## config.mk

```make
export PLATFORM = ihp-sg13g2
export DESIGN_NAME = encoder_nbits_serial
export DESIGN_NICKNAME = d
export VERILOG_FILES = /design/src/rtl/enc_pkg.sv /design/src/rtl/prio_enc_nbits.sv /design/src/rtl/encoder_nbits_serial.sv
export SDC_FILE = /design/constraint.sdc
export NUM_CORES = 1
export LEC_CHECK = 0
export ABC_AREA = 1
export BUFFER_PORTS_ARGS = -buffer_cell sg13g2_buf_2
export CAP_MARGIN = 10
export CORE_AREA = 25 25 88 91
export DETAILED_ROUTE_END_ITERATION = 6
export DIE_AREA = 0 0 113 116
export GPL_TIMING_DRIVEN = 0
export PLACE_DENSITY = 0.72
export SLEW_MARGIN = 20
export SYNTH_ARGS = -nofsm -noshare
export SYNTH_HDL_FRONTEND = slang
export SYNTH_HIERARCHICAL = 1
export SYNTH_SLANG_ARGS = --single-unit
```

## constraint.sdc

```tcl
create_clock -name i_clk -period 1.4 [get_ports i_clk]
set_input_delay 0.14 -clock i_clk [delete_from_list [all_inputs] [get_ports i_clk]]
set_output_delay 0.14 -clock i_clk [all_outputs]
set_load 0.05 [all_outputs]
```

## src/rtl/enc_pkg.sv

```systemverilog
// Shared types and constants for the serial priority encoder.
// ENC_MSB_FIRST_EN selects highest-set-bit-first service order.
package enc_pkg;

  typedef enum logic {IDLE, SERVE} state_t;

  function automatic int w_of(input int n);
    return 1 << n;
  endfunction

`ifdef ENC_MSB_FIRST_EN
  localparam bit MSB_FIRST = 1'b1;
`else
  localparam bit MSB_FIRST = 1'b0;
`endif

endpackage

```

## src/rtl/prio_enc_nbits.sv

```systemverilog
// Combinational W-to-N priority encoder; direction follows enc_pkg::MSB_FIRST.
// Zero latency, no flow control; o_any flags a non-empty vector.
module prio_enc_nbits
  import enc_pkg::*;
#(
  parameter  int N = 3,
  localparam int W = w_of(N)
) (
  input  logic [W-1:0] i_vec,
  output logic [N-1:0] o_idx,
  output logic         o_any
);

  // The last matching assignment wins, so scan order sets the priority.
  always_comb begin
    o_idx = '0;
    o_any = |i_vec;
    if (MSB_FIRST) begin
      for (int i = 0; i < W; i++) begin
        if (i_vec[i]) o_idx = N'(i);
      end
    end else begin
      for (int i = W - 1; i >= 0; i--) begin
        if (i_vec[i]) o_idx = N'(i);
      end
    end
  end

endmodule

```

## src/rtl/encoder_nbits_serial.sv

```systemverilog
// Serialises a captured 2^N-bit request vector into N-bit indices (ENC_MSB_FIRST_EN: descending).
// First index one cycle after load, one per handshake; o_Y/o_valid hold under backpressure.
module encoder_nbits_serial
  import enc_pkg::*;
#(
  parameter  int N = 3,
  localparam int W = w_of(N)
) (
  input  logic         i_clk,
  input  logic         i_rst_n,
  input  logic [W-1:0] i_A,
  input  logic         i_EN,
  output logic         o_ready,
  output logic [N-1:0] o_Y,
  output logic         o_valid,
  input  logic         i_ready,
  output logic         o_zero
);

  state_t         r_state;
  logic [W-1:0]   r_pend;
  logic [N-1:0]   r_Y;
  logic           r_valid;
  logic           r_zero;

  logic [N-1:0]   w_a_idx;
  logic           w_a_any;
  logic [N-1:0]   w_p_idx;
  logic           w_p_any;
  logic [W-1:0]   w_a_clr;
  logic [W-1:0]   w_p_clr;
  logic           w_hs;

  prio_enc_nbits #(.N(N)) u_cap_enc (
    .i_vec (i_A),
    .o_idx (w_a_idx),
    .o_any (w_a_any)
  );

  prio_enc_nbits #(.N(N)) u_pend_enc (
    .i_vec (r_pend),
    .o_idx (w_p_idx),
    .o_any (w_p_any)
  );

  assign w_a_clr = i_A    & ~(W'(1) << w_a_idx);
  assign w_p_clr = r_pend & ~(W'(1) << w_p_idx);
  assign w_hs    = r_valid & i_ready;

  always_ff @(posedge i_clk or negedge i_rst_n) begin
    if (!i_rst_n) begin
      r_state <= IDLE;
      r_pend  <= '0;
      r_Y     <= '0;
      r_valid <= 1'b0;
      r_zero  <= 1'b0;
    end else begin
      r_zero <= 1'b0;
      case (r_state)
        IDLE: begin
          if (i_EN) begin
            if (w_a_any) begin
              r_pend  <= w_a_clr;
              r_Y     <= w_a_idx;
              r_valid <= 1'b1;
              r_state <= SERVE;
            end else begin
              r_zero <= 1'b1;
            end
          end
        end
        SERVE: begin
          if (w_hs) begin
            if (w_p_any) begin
              r_Y    <= w_p_idx;
              r_pend <= w_p_clr;
            end else begin
              r_Y     <= '0;
              r_valid <= 1'b0;
              r_state <= IDLE;
            end
          end
        end
        default: r_state <= IDLE;
      endcase
    end
  end

  assign o_ready = (r_state == IDLE);
  assign o_Y     = r_Y;
  assign o_valid = r_valid;
  assign o_zero  = r_zero;

endmodule

```

Word-level counts from Yosys, hierarchy flattened

Index checks and enable logic that the tools add are counted.

Register bits: 14
Latch bits: 0
Memory bits (writable): 0
ROM bits: 0
Input bits: 12
Output and inout port bits: 6
Logic and storage cells: 62
Memories: 0

Add/sub/neg operators: 0
$mul: 0
Div/mod/pow operators: 0
Order comparisons: 0
Equal/unequal tests: 5
Shift-type cells: 2
Muxes and demuxes: 39
Bitwise gates (word level): 6
Reductions and logical operators: 5

Operators with widths:

| cell                                                                    | number |
|---|---|
| 3-bit two-way mux                                                       | 20 |
| 8-bit two-way mux                                                       | 4 |
| 8-bit bitwise AND                                                       | 2 |
| 8-bit NOT                                                               | 2 |
| 8-bit case mux with 2 select lines                                      | 1 |
| 8-bit OR reduction                                                      | 2 |
| 1-bit by 3-bit << shifter with 8-bit output, first input constant       | 2 |
| 1-bit two-way mux                                                       | 11 |
| 4-bit AND reduction                                                     | 2 |
| 2-bit by 1-bit inequality test with 1-bit output, second input constant | 3 |
| 3-bit case mux with 2 select lines                                      | 1 |
| 2-bit inequality test, second input constant                            | 2 |
| 1-bit case mux with 2 select lines                                      | 2 |
| 3-bit AND reduction                                                     | 1 |
| 1-bit bitwise AND                                                       | 1 |
| 1-bit NOT                                                               | 1 |

Longest topological paths before layout

Gate-level depths: netlist (run 1).

Depth in word-level cells: 14
Gate-level depth with buffers: 13
Mapped depth without buffers: 13

By module

Netlist (run 1), hierarchy kept.

By module, submodules not included:

| module               | times used | cells each | area each (um^2) | seq. area each (um^2) |
|---|---|---|---|---|
| encoder_nbits_serial | 1          | 119        | 1567.5           | 685.8 |
| prio_enc_nbits       | 2          | 21         | 205.0            | 0.0 |

Least setup slack after synthesis (run 1)

OpenSTA, ideal clock, no wires.

Path kind: register to register
Start point: register r_pend[3]
End point: register r_pend[3]
Library setup time: 0.116 ns
Arrival: 0.865 ns
Required time: 1.284 ns
Setup slack: 0.418 ns
Stages on the path, launching flop included: 10
Buffers on the path: 0
Clock period less this slack: 0.982 ns
Cell sequence: dfrbpq_1 -> nor2_2 -> nor2b_2 -> nor2b_1 -> inv_1 -> nand3_1 -> nand3_1 -> nand2_1 -> nand2_1 -> nand2_1

Word-level cells in the longest chain between the ends: 10
Elaborated cells between the ends (all ways): 13
Classes of those cells: eq/ne: 1; shift: 1; mux: 7; bitwise: 2; reduce/logical: 2

RTL lines:

| item                                        | RTL line                   | text |
|---|---|---|
| start, declared                             | encoder_nbits_serial.sv:21 | `logic [W-1:0] r_pend;` |
| start signal, assigned                      | encoder_nbits_serial.sv:63 | `r_pend <= w_a_clr;` |
| start signal, assigned                      | encoder_nbits_serial.sv:76 | `r_pend <= w_p_clr;` |
| 3-bit two-way mux (4 in series)             | prio_enc_nbits.sv:24       | `if (i_vec[i]) o_idx = N'(i);` |
| named net w_p_idx[2]                        | encoder_nbits_serial.sv:28 | `logic [N-1:0] w_p_idx;` |
| 1-bit by 3-bit << shifter with 8-bit output | encoder_nbits_serial.sv:47 | `assign w_p_clr = r_pend & ~(W'(1) << w_p_idx);` |
| 8-bit NOT                                   | encoder_nbits_serial.sv:47 |  |
| 8-bit bitwise AND                           | encoder_nbits_serial.sv:47 |  |
| 8-bit two-way mux                           | encoder_nbits_serial.sv:74 | `if (w_p_any) begin` |
| 8-bit two-way mux                           | encoder_nbits_serial.sv:73 | `if (w_hs) begin` |
| 8-bit case mux with 2 select lines          | encoder_nbits_serial.sv:59 | `case (r_state)` |

The timed path passes the listed nets, and every way through them passes these cells. The select of a mux whose other input is x is not followed.
A chain may end at the register's enable or synchronous reset.

Worst setup path after layout (run 1)

Start point: register r_state
End point: register r_pend[3]

Word-level cells in the longest chain between the ends: 3
Elaborated cells between the ends (all ways): 7
Classes of those cells: eq/ne: 4; mux: 1; bitwise: 1; reduce/logical: 1

RTL lines:

| item                                                                                                              | RTL line                   | text |
|---|---|---|
| start, declared                                                                                                   | encoder_nbits_serial.sv:20 | `state_t r_state;` |
| start signal, assigned                                                                                            | encoder_nbits_serial.sv:52 | `r_state <= IDLE;` |
| start signal, assigned                                                                                            | encoder_nbits_serial.sv:66 | `r_state <= SERVE;` |
| start signal, assigned                                                                                            | encoder_nbits_serial.sv:80 | `r_state <= IDLE;` |
| 1-bit NOT                                                                                                         | --                         |  |
| 2-bit by 1-bit inequality test with 1-bit output (no source line) / 2-bit inequality test (equally long branches) | --                         |  |
| 4-bit AND reduction (no source line)                                                                              | --                         |  |

Parallel ways exist; a longest one is shown, timed or not.

==> Flow_metrics.wiki, run 1 <==
{| class="wikitable"
! Metric !! Value
|-
| Total detailed-routing wirelength || 3.65 mm
|-
| Post-route DRC || 0
|-
| Pin count of the biggest net entering global routing || 9
|-
| Number of placed I/O pins || 18
|-
| Measured slew at the worst slew-check pin || 254 ps
|-
| WP data arrival || ~1300 ps
|-
| Yosys cell types || 22
|-
| Post-route ant nets || 0
|-
| Cells along the critical path || buf_16, inv_8, buf_1, nand3_1, nand2_1, inv_2, nor2_2, buf_2, inv_4, nand2_1, nand2_1
|-
| Filler cell count || 238
|-
| DP HPWL || 3.07 mm
|-
| Time the worst path needs with I/O delays and setup || 1220 ps
|-
| Share of cells above drive strength 1 || 0.257
|-
| Clock tree root driver cell || sg13g2_buf_2
|-
| Slowest stage cell, crit path || sg13g2_dfrbpq_1
|-
| Inst Count DP || 183
|-
| ANT cells || 0
|-
| Via count of the first global-routing pass || 1058
|-
| Fin Hold WS || 102 ps
|-
| Final setup fails || 0
|-
| RePlAce Congestion || ~0.5
|-
| Multi-input logic area || about 1100 um^2
|-
| Kind of cell adding the most delay to the critical path || buffers and inverters
|-
| Reg2Reg Depth || 11
|-
| Critical path startpoint category || flop
|-
| Post-layout instance count excluding filler cells || 187
|-
| Total count of max-transition violations in the final report || 0
|-
| Number of antenna violations at the first check in global routing || 0
|-
| Violation count after the first detailed-routing iteration || 113
|-
| Die width || 113 um
|-
| Post-synthesis sequential area ratio || 0.347
|-
| Cell count along the critical path || 11
|-
| Clock buffer depth || 2
|-
| Cell Pwr Density || between 700 and 800 nW/um^2
|-
| Metal4 capacity usage during global routing || 0
|-
| Number of instances in the synthesized netlist || 161
|-
| Required time of the critical path || 1470 ps
|-
| Primary flip-flop cell chosen by synthesis mapping || sg13g2_dfrbpq_1
|-
| Metal3 global-route usage || 0.0538
|-
| Post-route clock skew || around 6.0 ps
|-
| First-pass GRT wire length || 6.16 mm
|-
| Height of the chip || 116 um
|-
| Share of cell area taken by muxes after synthesis || 0
|-
| Count of yosys warnings during synthesis || 5
|-
| TritonRoute pass-1 iters || 4
|-
| Worst Hold Depth || 3
|-
| Largest family of logic cells by synthesized area || simple AND/OR/NAND/NOR gates
|-
| Worst rel slew slack || 0.899
|-
| Peak ir drop on the vdd network || roughly 0.0065 V
|-
| Wire length on Metal3 || 1.40 mm
|-
| Post-detailed-placement cell area || 2170 um^2
|-
| Pins over their fanout limit || 0
|-
| Overall routing resource usage || 0.0414
|-
| RSZ-0062 raised after global routing || no
|-
| Congestion Overflow GR || 0
|-
| Routed via count || 1084
|-
| Final worst-path cycle share || 0.870
|-
| Clock transition at the registers of the reported paths || 80 ps
|-
| Average footprint of a synthesized cell || 12.3 um^2
|-
| Class of the tightest hold or removal check || primary input to flop
|-
| CTS tree || done
|-
| Static Leakage || 121 nW
|-
| Synthesized-area fraction occupied by xor and xnor cells || 0
|-
| Metal2 layer wirelength in the final routing || 2.11 mm
|-
| Net count after synthesis || 173
|-
| Max-cap violations || 0
|-
| Total Neg Setup Slack || 0 ps
|-
| Yosys reg bits || 14
|-
| Final count of hold timing violations || 0
|-
| Critical path peak fanout || 8
|-
| Kind of critical path || flop to flop
|-
| Combined area of all synthesized cells || between 1500 and 2000 um^2
|-
| Layer with the highest usage || Metal2
|-
| Layout Area Growth over Synthesis || 11.5%
|-
| Starting utilization of the core area || 0.493
|-
| Final instance area || 2200 um^2
|-
| Number of clock sinks || 14
|-
| Storage element area || 686 um^2
|-
| Maximum clock frequency || 0.821 GHz
|-
| Mean number of vias per cell || 5.80
|-
| Inserted Clock Buffers || 3
|-
| Endpoint type of the worst setup path || flop
|-
| Routed length on Metal4 || 139 um
|-
| Outcome || completed
|-
| Number of levels the H-tree was split into || 1
|-
| Insertion delay to the later sink of the worst-skew pair || 180 ps
|-
| Core Box Area || approximately 4000 um^2
|-
| Area of the die || between 10000 and 15000 um^2
|-
| Slowest cell delay on critical path || 220 ps
|-
| Critical path's most frequent cell || sg13g2_nand2_1
|-
| Port bufs || 17
|-
| Fraction of the mapped netlist area in compound gates || 0.0733
|-
| Routed len/inst || 19.5 um
|-
| Number of core rows || 17
|-
| Overall power consumption || 0.00173 W
|-
| Area share of and/or/nand/nor cells after synthesis || 0.466
|-
| Number of nets in the layout || between 200 and 250
|-
| Metal2 track utilization from global routing || 0.118
|-
| Tap cell count || 0
|-
| Buffering stage count on the worst path with inverters included || 6
|}
## per-layer routing
| layer | share of wire | up-vias |
|---|---|---|
| Metal2 | 0.58 | 481 |
| Metal1 | - | 574 |
| Metal4 | 0.038 | 0 |
| Metal3 | 0.38 | 29 |
| Metal5 | 0 | - |
## tightest hold or removal path, cell delays in order
cell and delay (ps):
sg13g2_buf_2 60, sg13g2_inv_1 30, sg13g2_nor3_1 30
## flip-flops by register name, summed over array words and instances, names as in the netlist
| signal | cells |
|---|---|
| r_pend | 8 |
| o_Y | 3 |
| o_valid | 1 |
| o_zero | 1 |
| r_state | 1 |
## cell usage in the layout (no fill, tap or decap), drive strengths merged
cell    netlist  final
nor2b         8      8
dfrbpq       14     14
nand2        56     56
buf           3     29
o21ai         5      5
nor3          1      1
nand3        28     28
nand2b        2      2
and2          1      1
inv          26     26
nor2          6      6
nor4          2      2
a22oi         4      4
a21oi         5      5
## worst paths after layout
path,endpoint,slack (ps),startpoint
max,r_pend[3],180,r_state
min,o_zero,100,i_EN
max reg2reg,r_pend[3],180,r_state
min reg2reg,o_Y[1],300,o_Y[1]
max in group asynchronous,o_Y[2],980,i_rst_n
min in group asynchronous,r_pend[2],330,i_rst_n
## synth_stat cells, drive strengths merged (2+ instances only)
cell / instances / area, um^2
a21oi: 5 / 56.2
a22oi: 4 / 43.4
buf: 3 / 59.9
dfrbpq: 14 / 686
inv: 26 / 165
nand2: 56 / 443
nand2b: 2 / 29.0
nand3: 28 / 254
nor2: 6 / 54.4
nor2b: 8 / 79.8
nor4: 2 / 43.5
o21ai: 5 / 45.4
## area by class of cell
class,instances,share of cell area
clock buffer,3,0.0123
buffer,3,0.0272
timing repair buffer,23,0.0905
inverter,26,0.0749
multi-input combinational,118,0.484
sequential,14,0.311
## where the power goes
part	internal [W]	switching (W)
Clock	0.0000433	0.0000802
Sequential	0.000700	0.0000706
Combinational	0.000306	0.000525
Total	0.00105	0.000676
## cell families after synthesis
group	Yosys count
AO/OA/AOI/OAI	14
buffers and inverters	29
AND/OR/NAND/NOR	104
flip-flops	14
## per-stage QoR
step | setup slack [ps] | util
after detailed placement | 78.0 | 0.541
after global routing | 36.7 | 0.550
after floorplan | 418 | -
after global placement | 278 | 0.532
final | 182 | 0.550
after CTS | 41.2 | 0.548
## what timing repair did
item | 4_1_cts | 5_1_grt
resized for setup | 0 | 1
setup buffers | 0 | 1
setup endpoints to repair | 0 | 8
hold buffers | 0 | 0
Note: power is estimated with default switching activity, not from simulation.
==> run 2: changes to the inputs <==
- CORE_AREA: 25 25 88 91 -> 22 22 85 88
- DIE_AREA: 0 0 113 116 -> 0 0 107 110
- SETUP_SLACK_MARGIN: unset -> 0.05
==> run 2 against run 1 <==
Fmax rose by 0.61%. Critical path depth did not move. Sequential power rose by 0.5%. Clock power barely moved. Critical path type unchanged.
==> Flow_metrics.wiki, run 2 (synthesis results as in run 1) <==
{| class="wikitable"
! Metric !! Value
|-
| Post-route clock skew || 9.98 ps (was 6.00 ps)
|-
| Share of cells above drive strength 1 || 0.261 (was 0.257)
|-
| ANT cells || 0 (unchanged)
|-
| Hold path endpoint || o_zero (unchanged)
|-
| Total detailed-routing wirelength || 3.69 mm (was 3.65 mm)
|-
| Maximum clock frequency || 0.826 GHz (was 0.821 GHz)
|-
| Commonest non-fill, non-tap cell in the layout || sg13g2_nand2_1 (unchanged)
|-
| Post-route ant nets || 0 (unchanged)
|-
| WP data arrival || 1280 ps (was 1290 ps)
|-
| Number of levels the H-tree was split into || 1 (unchanged)
|-
| Mean number of vias per cell || 5.81 (was 5.80)
|-
| Largest reg by FF count || r_pend (unchanged)
|-
| Final setup fails || 0 (unchanged)
|-
| Pin count of the biggest net entering global routing || 9 (unchanged)
|-
| Clock tree root driver cell || sg13g2_buf_2 (unchanged)
|-
| Layout Area Growth over Synthesis || 11.9% (was 11.5%)
|-
| Number of core rows || 17 (unchanged)
|-
| Area of the die || 11800 um^2 (was 13100 um^2)
|-
| Time the worst path needs with I/O delays and setup || 1210 ps (was 1220 ps)
|-
| TritonRoute pass-1 iters || 4 (unchanged)
|-
| Reg2Reg Depth || 11 (unchanged)
|-
| Number of placed I/O pins || 18 (unchanged)
|-
| First-pass GRT wire length || 6.08 mm (was 6.16 mm)
|-
| Register-to-register path setup slack || 190 ps (was 180 ps)
|-
| Die width || 107 um (was 113 um)
|-
| End of the worst register-to-register path || r_pend[3] (unchanged)
|-
| Congestion Overflow GR || 0 (unchanged)
|-
| Critical path startpoint category || flop (unchanged)
|-
| RePlAce Congestion || 0.507 (was 0.493)
|-
| Routed via count || 1092 (was 1084)
|-
| Largest register FFs || 8 (unchanged)
|-
| Class of the tightest hold or removal check || primary input to flop (unchanged)
|-
| Starting utilization of the core area || 0.489 (was 0.493)
|-
| Tap cell count || 0 (unchanged)
|-
| Clock transition at the registers of the reported paths || 80 ps (about the same)
|-
| Endpoint type of the worst setup path || flop (unchanged)
|-
| Routed len/inst || 19.6 um (was 19.5 um)
|-
| Violation count after the first detailed-routing iteration || 128 (was 113)
|-
| Overall routing resource usage || 0.0464 (was 0.0414)
|-
| Via count of the first global-routing pass || 1066 (was 1058)
|-
| Number of antenna violations at the first check in global routing || 0 (unchanged)
|-
| Cell Pwr Density || 788 nW/um^2 (was 783 nW/um^2)
|-
| Insertion delay to the later sink of the worst-skew pair || 180 ps (about the same)
|-
| Measured slew at the worst slew-check pin || 269 ps (was 254 ps)
|-
| Post-route DRC || 0 (unchanged)
|-
| Clock buffer depth || 2 (unchanged)
|-
| Source of the worst register-to-register timing path || r_state (unchanged)
|-
| Peak ir drop on the vdd network || 0.00694 V (was 0.00651 V)
|-
| Total count of max-transition violations in the final report || 0 (unchanged)
|-
| Core Box Area || 4040 um^2 (was 4010 um^2)
|-
| Static Leakage || 121 nW (about the same)
|-
| Pins over their fanout limit || 0 (unchanged)
|-
| Number of clock sinks || 14 (unchanged)
|-
| Critical path peak fanout || 8 (unchanged)
|-
| Commonest non-fill, non-tap cells in the layout || 46 x sg13g2_nand2_1, 28 x sg13g2_nand3_1, 22 x sg13g2_buf_2, 21 x sg13g2_inv_1, 14 x sg13g2_dfrbpq_1 (was 46 x sg13g2_nand2_1, 28 x sg13g2_nand3_1, 21 x sg13g2_inv_1, 21 x sg13g2_buf_2, 14 x sg13g2_dfrbpq_1)
|-
| Total Neg Setup Slack || 0 ps (unchanged)
|-
| Kind of critical path || flop to flop (unchanged)
|-
| Inserted Clock Buffers || 3 (unchanged)
|-
| DP Worst Slack || 78.6 ps (was 78.0 ps)
|-
| DP HPWL || 2.94 mm (was 3.07 mm)
|-
| Worst Hold Depth || 3 (unchanged)
|-
| Required time of the critical path || 1470 ps (about the same)
|-
| Final worst-path cycle share || 0.865 (was 0.870)
|-
| Worst rel slew slack || 0.893 (was 0.899)
|-
| Port bufs || 17 (unchanged)
|-
| CTS tree || done (unchanged)
|-
| RSZ-0062 raised after global routing || no (unchanged)
|-
| Final count of hold timing violations || 0 (unchanged)
|-
| PnR worst setup slack || 189 ps (was 182 ps)
|-
| Filler cell count || 253 (was 238)
|-
| Worst Min Path Start || i_EN (unchanged)
|-
| Height of the chip || 110 um (was 116 um)
|-
| Max-cap violations || 0 (unchanged)
|-
| Outcome || completed (unchanged)
|-
| Number of nets in the layout || 202 (was 201)
|-
| Post-CTS Hold Fix Bufs || 0 (unchanged)
|}
-- run 2: changes by cell type in the layout (fill, tap and decap cells not counted), sizes merged --
| cell | before | now |
|---|---|---|
| buf | 29 | 30 |
-- run 2: final cells by class --
| type | count | area [um^2] | share of cell area |
|---|---|---|---|
| inverter | 26 | 165 | 0.0746 |
| sequential | 14 | 686 | 0.310 |
| multi-input combinational | 118 | 1070 | 0.482 |
| buffer | 3 | 59.9 | 0.0270 |
| timing repair buffer | 24 | 209 | 0.0943 |
| clock buffer | 3 | 27.2 | 0.0123 |
-- run 2: worst max path at each step --
stage / startpoint / end / cells after the start
after floorplan: r_pend[3] / r_pend[3] / 9
final: r_state / r_pend[3] / 11
after detailed placement: r_state / r_pend[5] / 11
after CTS: r_state / r_pend[5] / 11
after global routing: r_state / r_pend[1] / 11
after global placement: i_A[3] / r_pend[3] / 10
-- run 2: through the flow --
stage          total power, W  hold slack (ps)  utilization  std cells  area (um^2)
5_1_grt               0.00186             86.1        0.548        188         2210
6_report              0.00174             97.2        0.548        188         2210
4_1_cts               0.00174             91.9        0.544        186         2200
3_3_place_gp          0.00159              279        0.528        178         2130
3_5_place_dp          0.00162              283        0.537        183         2170
2_1_floorplan         0.00141              222            -        161         1980
-- run 2: metal layers --
layer / routed length, um / track usage / vias to the layer above
Metal5: 5 / 0 / -
Metal4: 101 / 0 / 2
Metal3: 1610 / 0.0720 / 30
Metal2: 1970 / 0.118 / 481
Metal1: - / - / 579
-- run 2: power breakdown --
group,switching (W),internal (W)
Clock,0.0000811,0.0000433
Sequential,0.0000743,0.000700
Combinational,0.000536,0.000309
-- run 2: timing repair --
action / 4_1_cts / 5_1_grt
gates resized for setup: 1 / 1
pin swaps: 0 / 1
setup buffers: 0 / 2
endpoints found under the setup margin: 2 / 8
-- run 2: critical path, cell delays in order (launching register included) --
cell	delay (ps)
sg13g2_dfrbpq_1	230
sg13g2_buf_16	90
sg13g2_inv_8	20
sg13g2_buf_2	110
sg13g2_nand3_1	140
sg13g2_nand2_1	70
sg13g2_inv_2	50
sg13g2_nor2_2	80
sg13g2_buf_2	160
sg13g2_inv_4	60
sg13g2_nand2_1	40
sg13g2_nand2_1	50
==> run 3: changes to the inputs <==
- RECOVER_POWER: unset -> 50
==> run 3 against run 2 <==
Critical path depth unchanged. Clock power about the same. Sequential cell count unchanged. Fmax increased by 0.46%. Routed wire length decreased by 0.11%. Sequential power about the same.
==> Flow_metrics.wiki, run 3 (synthesis results as in run 1) <==
{| class="wikitable"
! Metric !! Value
|-
| Routed via count || 1075 (was 1092)
|-
| Clock tree root driver cell || sg13g2_buf_2 (unchanged)
|-
| Measured slew at the worst slew-check pin || 270 ps (was 269 ps)
|-
| Share of cells above drive strength 1 || 0.245 (was 0.261)
|-
| Worst setup path startpoint || r_state (unchanged)
|-
| TritonRoute pass-1 iters || 4 (unchanged)
|-
| Slowest cell delay on critical path || 230 ps (about the same)
|-
| Cells along the critical path || buf_16, inv_8, buf_2, nand3_1, nand2_1, inv_2, nor2_2, buf_2, inv_4, nand2_1, nand2_1 (unchanged)
|-
| Wire length on Metal3 || 1.61 mm (about the same)
|-
| Commonest non-fill, non-tap cells in the layout || 46 x sg13g2_nand2_1, 28 x sg13g2_nand3_1, 21 x sg13g2_inv_1, 19 x sg13g2_buf_2, 14 x sg13g2_dfrbpq_1 (was 46 x sg13g2_nand2_1, 28 x sg13g2_nand3_1, 22 x sg13g2_buf_2, 21 x sg13g2_inv_1, 14 x sg13g2_dfrbpq_1)
|-
| ANT cells || 0 (unchanged)
|-
| Pins over their fanout limit || 0 (unchanged)
|-
| Number of levels the H-tree was split into || 1 (unchanged)
|-
| RSZ-0062 raised after global routing || no (unchanged)
|-
| Mean number of vias per cell || 5.72 (was 5.81)
|-
| Source of the worst register-to-register timing path || r_state (unchanged)
|-
| Post-CTS Hold Fix Bufs || 0 (unchanged)
|-
| Final count of hold timing violations || 0 (unchanged)
|-
| Slowest stage cell, crit path || sg13g2_dfrbpq_1 (unchanged)
|-
| Post-layout instance count excluding filler cells || 188 (unchanged)
|-
| Time the worst path needs with I/O delays and setup || 1210 ps (about the same)
|-
| Number of antenna violations at the first check in global routing || 0 (unchanged)
|-
| Buffering stage count on the worst path with inverters included || 6 (unchanged)
|-
| Pin count of the biggest net entering global routing || 9 (unchanged)
|-
| Violation count after the first detailed-routing iteration || 128 (unchanged)
|-
| DP Worst Slack || 78.6 ps (unchanged)
|-
| RePlAce Congestion || 0.507 (unchanged)
|-
| Congestion Overflow GR || 0 (unchanged)
|-
| Number of nets in the layout || 202 (unchanged)
|-
| Inserted Clock Buffers || 3 (unchanged)
|-
| Worst rel slew slack || 0.892 (was 0.893)
|-
| First-pass GRT wire length || 6.08 mm (unchanged)
|-
| Cell Pwr Density || 788 nW/um^2 (about the same)
|-
| Layout Area Growth over Synthesis || 11.7% (was 11.9%)
|-
| Overall routing resource usage || 0.0464 (unchanged)
|-
| DP HPWL || 2.94 mm (unchanged)
|-
| Class of the tightest hold or removal check || primary input to flop (unchanged)
|-
| Area of the die || 11800 um^2 (unchanged)
|-
| Endpoint type of the worst setup path || flop (unchanged)
|-
| Post-route DRC || 0 (unchanged)
|-
| Number of placed I/O pins || 18 (unchanged)
|-
| Final worst-path cycle share || 0.861 (was 0.865)
|-
| Number of clock sinks || 14 (unchanged)
|-
| PnR worst setup slack || 195 ps (was 189 ps)
|-
| Overall power consumption || 0.00174 W (about the same)
|-
| Max-cap violations || 0 (unchanged)
|-
| Core Box Area || 4040 um^2 (unchanged)
|-
| Clock buffer depth || 2 (unchanged)
|-
| Kind of cell adding the most delay to the critical path || buffers and inverters (unchanged)
|-
| Kind of critical path || flop to flop (unchanged)
|-
| Largest reg by FF count || r_pend (unchanged)
|-
| Die width || 107 um (unchanged)
|-
| Peak ir drop on the vdd network || 0.00302 V (was 0.00694 V)
|-
| WP data arrival || 1270 ps (was 1280 ps)
|-
| Critical path peak fanout || 8 (unchanged)
|-
| Insertion delay to the later sink of the worst-skew pair || 180 ps (about the same)
|-
| Critical path startpoint category || flop (unchanged)
|-
| Worst Min Path Start || i_EN (unchanged)
|-
| Starting utilization of the core area || 0.489 (unchanged)
|-
| Static Leakage || 121 nW (about the same)
|-
| Total count of max-transition violations in the final report || 0 (unchanged)
|-
| Outcome || completed (unchanged)
|-
| Final setup fails || 0 (unchanged)
|-
| Total detailed-routing wirelength || 3.69 mm (about the same)
|-
| Commonest non-fill, non-tap cell in the layout || sg13g2_nand2_1 (unchanged)
|-
| Post-route clock skew || 9.93 ps (was 9.98 ps)
|-
| Post-route ant nets || 0 (unchanged)
|-
| Total Neg Setup Slack || 0 ps (unchanged)
|-
| Routed len/inst || 19.6 um (about the same)
|-
| Required time of the critical path || 1470 ps (about the same)
|-
| Clock transition at the registers of the reported paths || 80 ps (about the same)
|-
| Height of the chip || 110 um (unchanged)
|-
| Largest register FFs || 8 (unchanged)
|-
| CTS tree || done (unchanged)
|-
| Routed length on Metal4 || 130 um (was 101 um)
|-
| Port bufs || 17 (unchanged)
|-
| Number of core rows || 17 (unchanged)
|-
| Metal2 layer wirelength in the final routing || 1.95 mm (was 1.97 mm)
|-
| Maximum clock frequency || 0.830 GHz (was 0.826 GHz)
|-
| Inst Count DP || 183 (unchanged)
|-
| Critical path's most frequent cell || sg13g2_nand2_1 (unchanged)
|-
| Via count of the first global-routing pass || 1066 (unchanged)
|-
| Tap cell count || 0 (unchanged)
|}
## run 3: changes by cell type in the layout (fill, tap and decap cells not counted)
| cell | before | now |
|---|---|---|
| sg13g2_buf_1 | 7 | 10 |
| sg13g2_buf_2 | 22 | 19 |
## run 3: layout make-up
cell class	count	area (um^2)
Multi-Input combinational cell	118	1070
Fill cell	254	1830
Inverter	26	165
Clock buffer	3	27.2
Buffer	3	59.9
Sequential cell	14	686
Timing Repair Buffer	24	203
## run 3: layer usage
metal   part of all wire  GRT usage  up-vias
Metal1                 -          -      578
Metal2              0.53      0.118      468
Metal3              0.44     0.0720       29
Metal4             0.035          0        0
Metal5                 0          0        -
## run 3: power by group
group / total (W) / internal, W / switching (W)
clock network: 0.000124 / 0.0000433 / 0.0000811
registers: 0.000774 / 0.000700 / 0.0000736
logic: 0.000841 / 0.000305 / 0.000536
total: 0.00174 / 0.00105 / 0.000691
## run 3: final timing paths
kind / slack, ps / cells after the start / end
max reg2reg: 190 / 11 / r_pend[3]
min in group asynchronous: 350 / 2 / r_pend[7]
max in group asynchronous: 750 / 3 / r_pend[6]
max: 190 / 11 / r_pend[3]
min reg2reg: 300 / 2 / o_Y[1]
min: 100 / 3 / o_zero
## run 3: repair_timing
| item | in CTS | in global routing |
|---|---|---|
| endpoints found under the setup margin | 2 | 8 |
| endpoints found under the hold margin | 0 | 0 |
| pin swaps | 0 | 1 |
| gates resized for setup | 1 | 1 |
| setup buffers | 0 | 2 |
## run 3: worst register-to-register path, delay by kind of cell, from the launching register on
kind / cells / stage delay (ps)
and+or+nand+nor: 5 / 380
DFF: 1 / 230
buffers and inverters: 6 / 500
## run 3: stage by stage
| stage | hold slack (ps) | util | area, um^2 |
|---|---|---|---|
| finish | 96.8 | 0.546 | 2210 |
| global route | 86.1 | 0.546 | 2210 |
| CTS | 91.9 | 0.544 | 2200 |
| detailed placement | 283 | 0.537 | 2170 |
| global placement | 279 | 0.528 | 2130 |
| floorplan | 222 | - | 1980 |
